<file path="config.mk">
export PLATFORM = asap7
export DESIGN_NAME = imem_arbiter
export DESIGN_NICKNAME = d
export VERILOG_FILES = /design/src/rtl/imem_arbiter.sv
export SDC_FILE = /design/constraint.sdc
export NUM_CORES = 1
export LEC_CHECK = 0
export BUFFER_PORTS_ARGS = -buffer_cell BUFx2_ASAP7_75t_R
export CORE_UTILIZATION = 45
export CORNER = TC
export DETAILED_ROUTE_END_ITERATION = 8
export PLACE_DENSITY = 0.79
export SYNTH_ARGS = -nofsm -noshare
export SYNTH_HDL_FRONTEND = slang
export SYNTH_SLANG_ARGS = --single-unit
</file>
<file path="constraint.sdc">
# times in ps, capacitances in fF
create_clock -name clk -period 920 [get_ports clk]
set_input_delay 230 -clock clk [delete_from_list [all_inputs] [get_ports clk]]
set_output_delay 230 -clock clk [all_outputs]
set_load 2 [all_outputs]
</file>
<file path="src/rtl/imem_arbiter.sv">
// Round-robin burst arbiter letting a fetch port and a load/debug port share one
// combinational-read instruction memory; read data is registered and tagged per requester.
module imem_arbiter #(
    parameter int unsigned AW = 6,
    parameter int unsigned DW = 32
) (
    input  logic          clk,
    input  logic          rst,
    input  logic          req0,
    input  logic [AW-1:0] addr0,
    input  logic [1:0]    len0,
    input  logic          req1,
    input  logic [AW-1:0] addr1,
    input  logic [1:0]    len1,
    output logic          gnt0,
    output logic          gnt1,
    output logic [AW-1:0] mem_addr,
    input  logic [DW-1:0] mem_rdata,
    output logic [DW-1:0] rdata,
    output logic          rvalid0,
    output logic          rvalid1,
    output logic          busy
);

    typedef enum logic [0:0] {StIdle, StBurst} state_e;

    state_e        state_q;
    logic          owner_q;
    logic          last_owner_q;
    logic [AW-1:0] base_q;
    logic [1:0]    beats_left_q;
    logic [1:0]    beat_cnt_q;
    logic          gnt0_q;
    logic          gnt1_q;
    logic          rvalid0_q;
    logic          rvalid1_q;
    logic [DW-1:0] rdata_q;
    logic          winner;

    // Under contention the port that did not win last time goes next.
    always_comb begin
        if (req0 && req1) begin
            winner = ~last_owner_q;
        end else begin
            winner = req1;
        end
    end

    always_ff @(posedge clk) begin
        if (rst) begin
            state_q      <= StIdle;
            owner_q      <= 1'b0;
            last_owner_q <= 1'b1;
            base_q       <= '0;
            beats_left_q <= 2'd0;
            beat_cnt_q   <= 2'd0;
            gnt0_q       <= 1'b0;
            gnt1_q       <= 1'b0;
            rvalid0_q    <= 1'b0;
            rvalid1_q    <= 1'b0;
            rdata_q      <= '0;
        end else begin
            gnt0_q    <= 1'b0;
            gnt1_q    <= 1'b0;
            rvalid0_q <= 1'b0;
            rvalid1_q <= 1'b0;
            case (state_q)
                StIdle: begin
                    if (req0 || req1) begin
                        owner_q      <= winner;
                        last_owner_q <= winner;
                        base_q       <= winner ? addr1 : addr0;
                        beats_left_q <= winner ? len1 : len0;
                        beat_cnt_q   <= 2'd0;
                        gnt0_q       <= ~winner;
                        gnt1_q       <= winner;
                        state_q      <= StBurst;
                    end
                end
                StBurst: begin
                    // Memory is combinational, so the beat addressed this cycle is captured now.
                    rdata_q   <= mem_rdata;
                    rvalid0_q <= ~owner_q;
                    rvalid1_q <= owner_q;
                    if (beat_cnt_q == beats_left_q) begin
                        state_q <= StIdle;
                    end else begin
                        beat_cnt_q <= beat_cnt_q + 2'd1;
                    end
                end
                default: state_q <= StIdle;
            endcase
        end
    end

    // Address arithmetic wraps naturally at the top of the AW-bit space.
    assign mem_addr = (state_q == StBurst) ? base_q + AW'(beat_cnt_q) : '0;
    assign busy     = (state_q == StBurst);
    assign gnt0     = gnt0_q;
    assign gnt1     = gnt1_q;
    assign rvalid0  = rvalid0_q;
    assign rvalid1  = rvalid1_q;
    assign rdata    = rdata_q;

endmodule

</file>
Word level (Yosys, flattened, before mapping)

Index checks and enable logic that the tools add are counted.

Bits in registers: 49
Input port bits: 52
Output and inout port bits: 43
Logic and storage cells: 37

$add $sub $neg: 2
Equality and inequality tests: 3
Multiplexer cells: 10
Bitwise gates (word level): 5
Reduce and logical (&&, ||, !) cells: 6

Operator list:

| cell                                          | number |
|---|---|
| 2-to-1 mux 6 bit                              | 2 |
| adder 6 x 2 -> 6 bit                          | 1 |
| 2-to-1 mux 2 bit                              | 3 |
| inverter 1 bit                                | 5 |
| inequality test 2 bit (second input constant) | 2 |
| case mux 2 bit (2 select lines)               | 1 |
| AND reduction 2 bit                           | 2 |
| 2-to-1 mux 1 bit                              | 3 |
| OR reduction 3 bit                            | 1 |
| adder 2 x 1 -> 2 bit (second input constant)  | 1 |
| == test 2 bit                                 | 1 |
| case mux 1 bit (2 select lines)               | 1 |
| OR reduction 2 bit                            | 1 |
| logical AND 1 bit                             | 1 |
| logical OR 1 bit                              | 1 |

Longest topological paths before layout

Gate-level depths: netlist of the first run.

Word-level depth: 3
Gate-level depth with buffers: 6
Gate-level depth less buffers: 6

Least setup slack after synthesis of the first run

OpenSTA, ideal clock, no wires.

Path type: register to output
Start point: register beat_cnt_q[0]
End point: output port mem_addr[5]
Arrival time: 248.5 ps
Data required time: 690.0 ps
Setup slack: 441.5 ps
Stages on the path, launching flop included: 7
Path buffers: 0
Cells stage by stage: DFFHQNx1 > OR2x2 > FAx1 > INVx1 > OR4x1 > XOR2x2 > AND2x2

Longest elaborated chain between the ends: 2

RTL lines:

| what                   | RTL line | RTL |
|---|---|---|
| from (decl)            | 32       | `logic [1:0] beat_cnt_q;` |
| from (signal assigned) | 88       | `beat_cnt_q <= beat_cnt_q + 2'd1;` |
| adder 6 x 2 -> 6 bit   | 97       | `assign mem_addr = (state_q == StBurst) ? base_q + AW'(beat_cnt_q) : '0;` |
| 2-to-1 mux 6 bit       | 97       |  |
| to (decl)              | 17       | `output logic [AW-1:0] mem_addr,` |

No other way between the ends.

Worst setup path after layout of the first run

Start point: register state_q, in the netlist busy
End point: output port mem_addr[0]

Longest elaborated chain between the ends: 1

RTL lines:

| what                   | RTL line | RTL |
|---|---|---|
| from (decl)            | 27       | `state_e state_q;` |
| from (signal assigned) | 51       | `state_q <= StIdle;` |
| from (signal assigned) | 77       | `state_q <= StBurst;` |
| from (signal assigned) | 86       | `state_q <= StIdle;` |
| 2-to-1 mux 6 bit       | 97       |  |

No other way between the ends.

==> out/metrics.yaml, run 1 <==
outcome: "finished, final reports clean"
postRouteWirelength_microns: 615
wire_length_of_the_first_global_routing_pass_mm: 1.00
power_per_cell_area_mw_per_mm2: 3570
cts_buffers: 5
dpl.cell_count: 385
critical_path.endpoint_type: "output port"
final.period_utilization_pct: 70.1
hold_violations: 0
slew_viol_final: 0
achievable-frequency_ghz: 1.55
setup_repair_after_global_routing_missed_its_margin: "false"
clk_latency_ps: 56
h-tree-depth: 2
fin_tns_setup_ps: 0
yosys_warnings: 1
routed-wl-m3_microns: 266
post_drt_wl_per_cell_microns: 1.56
synth_flop_cell: "DFFHQNx1"
post_synth.cell_area_avg_sq_um: 0.128
drt_drc_violations_left: 0
postRouteAntennaNets: 0
busiest_layer: "M2"
synth_fp_nets: 302
cts_resized: 0
place.detailed.hpwl_microns: 449
die-area_sq_um: 109
area.growth.synth_to_final_pct: 24.0
multi_input_area_sq_um: 14.0
synth.lib_cells_used.distinct: 26
initialDrtViolationCount: 67
fillCellCount: 375
setup_viol: 0
grt_use_m2_pct: 15.1
die_width_microns: 10.4
globalRoutem3Util_pct: 12.9
cts-root-buf: "BUFx2"
drt_pre_antenna_iters: 3
m4RoutedLength_microns: 60
sequential_standard_cell_area_sq_um: 14.3
min_path_type: "flop to flop"
cts_tree: "done"
worst_ir_drop_vdd_mv: 0.964
crit_required_ps: 690
grt_use_total_pct: 6.94
clk_pin_slew_worst_paths_ps: 43
synth.cells.most_frequent: "DFFHQNx1 (49), OA211x2 (48), INVx1 (44)"
cap_violations: 0
min_period_ps: 645
buffer_ports.inserted: 94
critical_path.top_delay_family: "flip-flops"
cp_data_arrival_time_ps: 415
drive_above_1_share_pct: 58.9
power.static_leakage_nw: 34.8
total_core_area_sq_um: 67.8
synthMostInstantiatedCell: "DFFHQNx1"
vias: 2336
globalRoute.totalOverflow: 0
first_global_vias: 2302
timing_worst_setup_path_type: "flop to output port"
synth.area.top_cells: "DFFHQNx1 (45%), OA211x2 (18%), OR2x2 (9.6%)"
critPathSlowestCell: "DFFHQNx1"
die_height_microns: 10.4
synth-async-reset-ratio_pct: 0
antennaDiodeCount: 0
synth_top_area_share_pct: 44.7
ys_seq_elements: 49
synth_cells: 249
synth_sequential_area_ratio_pct: 44.7
relSlewSlack_pct: 25.2
cts-hold-fix-buffers: 0
synthesis.area_sq_um: 31.9
grt_start_max_net_pins: 44
place.gp.congestion: 0.491
routed_via_density: 5.94
least_margin_pin_slew_ps: 240
m2_length_microns: 252
total_power_mw: 0.141
crit_buf_inv: 2
clock_tree.buffer_depth: 2
finClkSkew_ps: 5.99
critical_path.cell_chain: "INVx2 > AND2x2 > BUFx2"
floorplan.initialDensity_pct: 47.1
m4_usage_pct: 3.22
timing.hold.ws_ps: 58.6
rows: 30
critPathMaxFanout: 43
design.final.nets: 385
num_io_pins: 95
postCtsSetupBuffers: 0
cp_slowest_stage_delay_ps: 159
clock_tree_sinks: 49
final_cell_count_no_fill: 393
crit_path_start_kind: "flop"
netlist.top_cell.by_area: "DFFHQNx1"
-- final cells by class --
class,instances,share of cell area (%)
clock buffers,7,1.40
flip-flops and latches,49,36.1
repair buffers,94,17.3
multi-input cells,136,35.4
clock inverters,1,0.184
well taps,60,4.42
inverters,46,5.19
-- state kept, by name, summed over array words and instances, names as in the netlist --
name          count
owner_q           1
rvalid0           1
rdata            32
beat_cnt_q        2
rvalid1           1
beats_left_q      2
busy              1
last_owner_q      1
gnt1              1
base_q            6
gnt0              1
-- cell usage in the layout (no fill, tap or decap), drive strengths merged --
cell / count
AO21: 12
XNOR2: 2
INV: 47
AO221: 1
OR3: 4
FA: 1
NOR2: 3
OA22: 1
AOI21: 2
XOR2: 2
OAI21: 2
OA211: 48
NAND2: 11
AND3: 6
BUF: 101
DFFHQN: 49
OR2: 35
OR4: 2
AND2: 3
OA21: 1
-- layer usage --
layer,part of all wire (%),vias to the layer above
M4,9.8,49
M3,43,132
M1,-,976
M7,0,-
M6,0,0
M5,5.9,0
M2,41,1179
-- report_power, final --
part	internal [mW]	switching, mW	leakage (nW)	total, mW
sequential	0.0715	0.00490	11.1	0.0764
combinational	0.0203	0.0160	23.1	0.0363
clock	0.00906	0.0193	0.622	0.0284
total	0.101	0.0402	34.8	0.141
-- per-stage QoR --
| stage | utilization [%] | worst slack (ps) | instance area [sq um] |
|---|---|---|---|
| global route | 58.4 | 252 | 39.6 |
| finish | 58.4 | 275 | 39.6 |
| detailed placement | 57.5 | 339 | 39.0 |
| global placement | 57.5 | 340 | 39.0 |
| floorplan | - | 442 | 31.9 |
| CTS | 58.4 | 271 | 39.6 |
-- final timing paths --
path	from	endpoint	cells past startpoint	slack (ps)
hold / removal	owner_q$_SDFFE_PP0P_	rvalid0$_SDFF_PP0_	1	59
setup / recovery	busy$_SDFF_PP0_	mem_addr[0]	3	275
setup reg to reg	busy$_SDFF_PP0_	beat_cnt_q[1]$_SDFFE_PP0P_	3	542
hold reg to reg	owner_q$_SDFFE_PP0P_	rvalid0$_SDFF_PP0_	1	59
-- kinds of logic after synthesis --
logic type	share of synthesized area, %
xor+xnor	2.05
fa+ha+maj	0.639
simple gates	17.7
compound gates	23.5
buf+inv	11.4
flops	44.7
(Power assumes the default switching activity.)
==> run 2: changes to the inputs <==
- ABC_AREA: not set -> 1
- clock period: 920 -> 630 ps (I/O delays scaled with it)
==> run 2 against run 1 <==
Non-clock buffer count up 2. Power up 51%. Worst hold slack worse by 10 ps. Global-route usage about the same. Setup slack worse by 160 ps. Combinational power up 70%. Clock power up 47%. Critical endpoint is now mem_addr[5]. Largest power group unchanged. Highest routed layer unchanged.
==> out/metrics.yaml, run 2 <==
synth.area.top_cells: "DFFHQNx1 (44%), OA21x2 (25%), INVx1 (6.1%)"
die_height_microns: 10.5
fillCellCount: 395
worst_ir_drop_vdd_mv: 1.38
area.growth.synth_to_final_pct: 24.5
final_cell_count_no_fill: 400
netlist.top_cell.by_area: "DFFHQNx1"
design.final.nets: 390
post_drt_wl_per_cell_microns: 1.52
achievable-frequency_ghz: 1.95
vias: 2270
floorplan.initialDensity_pct: 45.6
hold_violations: 0
routed_via_density: 5.68
post_synth.cell_area_avg_sq_um: 0.128
grt_use_total_pct: 6.97
fin_tns_setup_ps: 0
crit_required_ps: 473
relSlewSlack_pct: 53.9
setup_repair_after_global_routing_missed_its_margin: "false"
antennaDiodeCount: 0
design_area_sq_um: 40.0
yosys_warnings: 1
clk_pin_slew_worst_paths_ps: 44
crit_path_start_kind: "flop"
h-tree-depth: 2
rows: 31
wire_length_of_the_first_global_routing_pass_microns: 996
reg2reg_setup_slack_ps: 370
globalRoute.totalOverflow: 0
min_period_ps: 513
die-area_sq_um: 109
first_global_vias: 2236
cp_data_arrival_time_ps: 355
outcome: "finished, final reports clean"
most_frequent_standard_cell_in_the_layout_excluding_fill_and_tap_cells: "BUFx2"
min_path_type: "flop to flop"
synthesis.area_sq_um: 32.1
final_cell_mix: "BUFx2 (100), OA21x2 (78), DFFHQNx1 (49)"
power.static_leakage_nw: 34.7
cts-root-buf: "BUFx2"
synth-async-reset-ratio_pct: 0
least_margin_pin_slew_ps: 148
synth_fp_nets: 304
timing.hold.worst.start: "owner_q$_SDFFE_PP0P_"
largest_register_ff_count: 32
initialDrtViolationCount: 54
die_width_microns: 10.5
synth_cells: 251
critPathMaxFanout: 7
buffer_ports.inserted: 94
critical_path.endpoint_type: "output port"
total_power_mw: 0.213
drt_pre_antenna_iters: 2
setup_viol: 0
regToRegStartpoint: "busy$_SDFF_PP0_"
cap_violations: 0
postCtsSetupBuffers: 0
clock_tree_sinks: 49
synth.lib_cells_used.distinct: 23
clock_tree.buffer_depth: 2
place.gp.congestion: 0.510
clk_latency_ps: 57
slew_viol_final: 0
total_core_area_sq_um: 70.5
hold_depth: 1
final.period_utilization_pct: 81.4
dpl.cell_count: 392
cts_resized: 0
cts_buffers: 5
place_area_sq_um: 39.4
synth_flop_cell: "DFFHQNx1"
power_per_cell_area_mw_per_mm2: 5330
postRouteWirelength_microns: 606
ys_seq_elements: 49
synthMostInstantiatedCell: "OA21x2"
drive_above_1_share_pct: 59.2
cts_tree: "done"
synth_sequential_area_ratio_pct: 44.5
synth.cells.most_frequent: "OA21x2 (78), DFFHQNx1 (49), INVx1 (45)"
rr_worst_depth: 5
drt_drc_violations_left: 0
postRouteAntennaNets: 0
finClkSkew_ps: 6.16
grt_start_max_net_pins: 41
min_delay_worst_endpoint: "rvalid0$_SDFF_PP0_"
timing_worst_setup_path_type: "flop to output port"
cts-hold-fix-buffers: 0
num_io_pins: 95
synth_top_area_share_pct: 44.5
worstReg2RegEnd: "base_q[0]$_SDFFE_PP0P_"
place.detailed.hpwl_microns: 463
## run 2: cell count changes in the layout (fill, tap and decap cells not counted), sizes merged, moves of 3 or more
cell / change
OA211: -48
AOI21: +5
OA21: +77
AND2: +7
OR3: -3
OR2: -34
NAND2: -9
NOR2: +8
## run 2: through the flow
step                      hold WS, ps  util (%)  worst slack [ps]
after CTS                        49.2      56.7               114
final                            48.5      56.7               117
after global routing             52.1      56.7              97.3
after detailed placement         56.3      55.8               185
after floorplan                  55.2         -               231
after global placement           56.4      55.8               190
## run 2: worst max-delay path, stage by stage (launching register included)
cell	delay [ps]
DFFHQNx1	87
OR2x2	40
FAx1	27
INVx1	20
NOR2x1	21
AND3x1	36
XOR2x2	31
NOR2x1	10
BUFx2	24
## run 2: cell families after synthesis
logic type,Yosys count,synth area share [%]
AO/OA/AOI/OAI,98,31.0
buffers and inverters,64,11.6
flip-flops,49,44.5
adder cells (fa/ha/maj),1,0.635
AND/OR/NAND/NOR,33,9.21
XOR/XNOR,6,3.04
## run 2: routing by layer
metal	share of wire [%]	vias to the layer above	track usage, %	wire length, microns
M4	13	47	3.60	81
M1	-	964	-	-
M2	39	1130	15.7	238
M6	0	0	0	0
M3	41	129	12.1	247
M7	0	-	0	0
M5	6.3	0	3.06	38
## run 2: area by class of cell
cell class	instances	area [sq um]	share of cell area (%)
clock inverters	1	0.0729	0.182
clock buffers	7	0.554	1.39
well taps	62	1.81	4.52
repair buffers	96	7.03	17.6
flip-flops and latches	49	14.3	35.7
inverters	47	2.13	5.32
multi-input cells	138	14.1	35.3
## run 2: worst max path at each step
stage	end	start	slack [ps]	cells after the start
global placement	mem_addr[5]	beat_cnt_q[0]$_SDFFE_PP0P_	190	8
detailed placement	mem_addr[5]	beat_cnt_q[0]$_SDFFE_PP0P_	185	8
finish	mem_addr[5]	beat_cnt_q[0]$_SDFFE_PP0P_	117	8
floorplan	mem_addr[5]	beat_cnt_q[0]$_SDFFE_PP0P_	231	8
global route	mem_addr[5]	beat_cnt_q[0]$_SDFFE_PP0P_	97	8
CTS	mem_addr[5]	beat_cnt_q[0]$_SDFFE_PP0P_	114	8
## run 2: power breakdown
part	internal (mW)	switching, mW
combinational	0.0323	0.0295
sequential	0.105	0.00462
clock	0.0132	0.0285
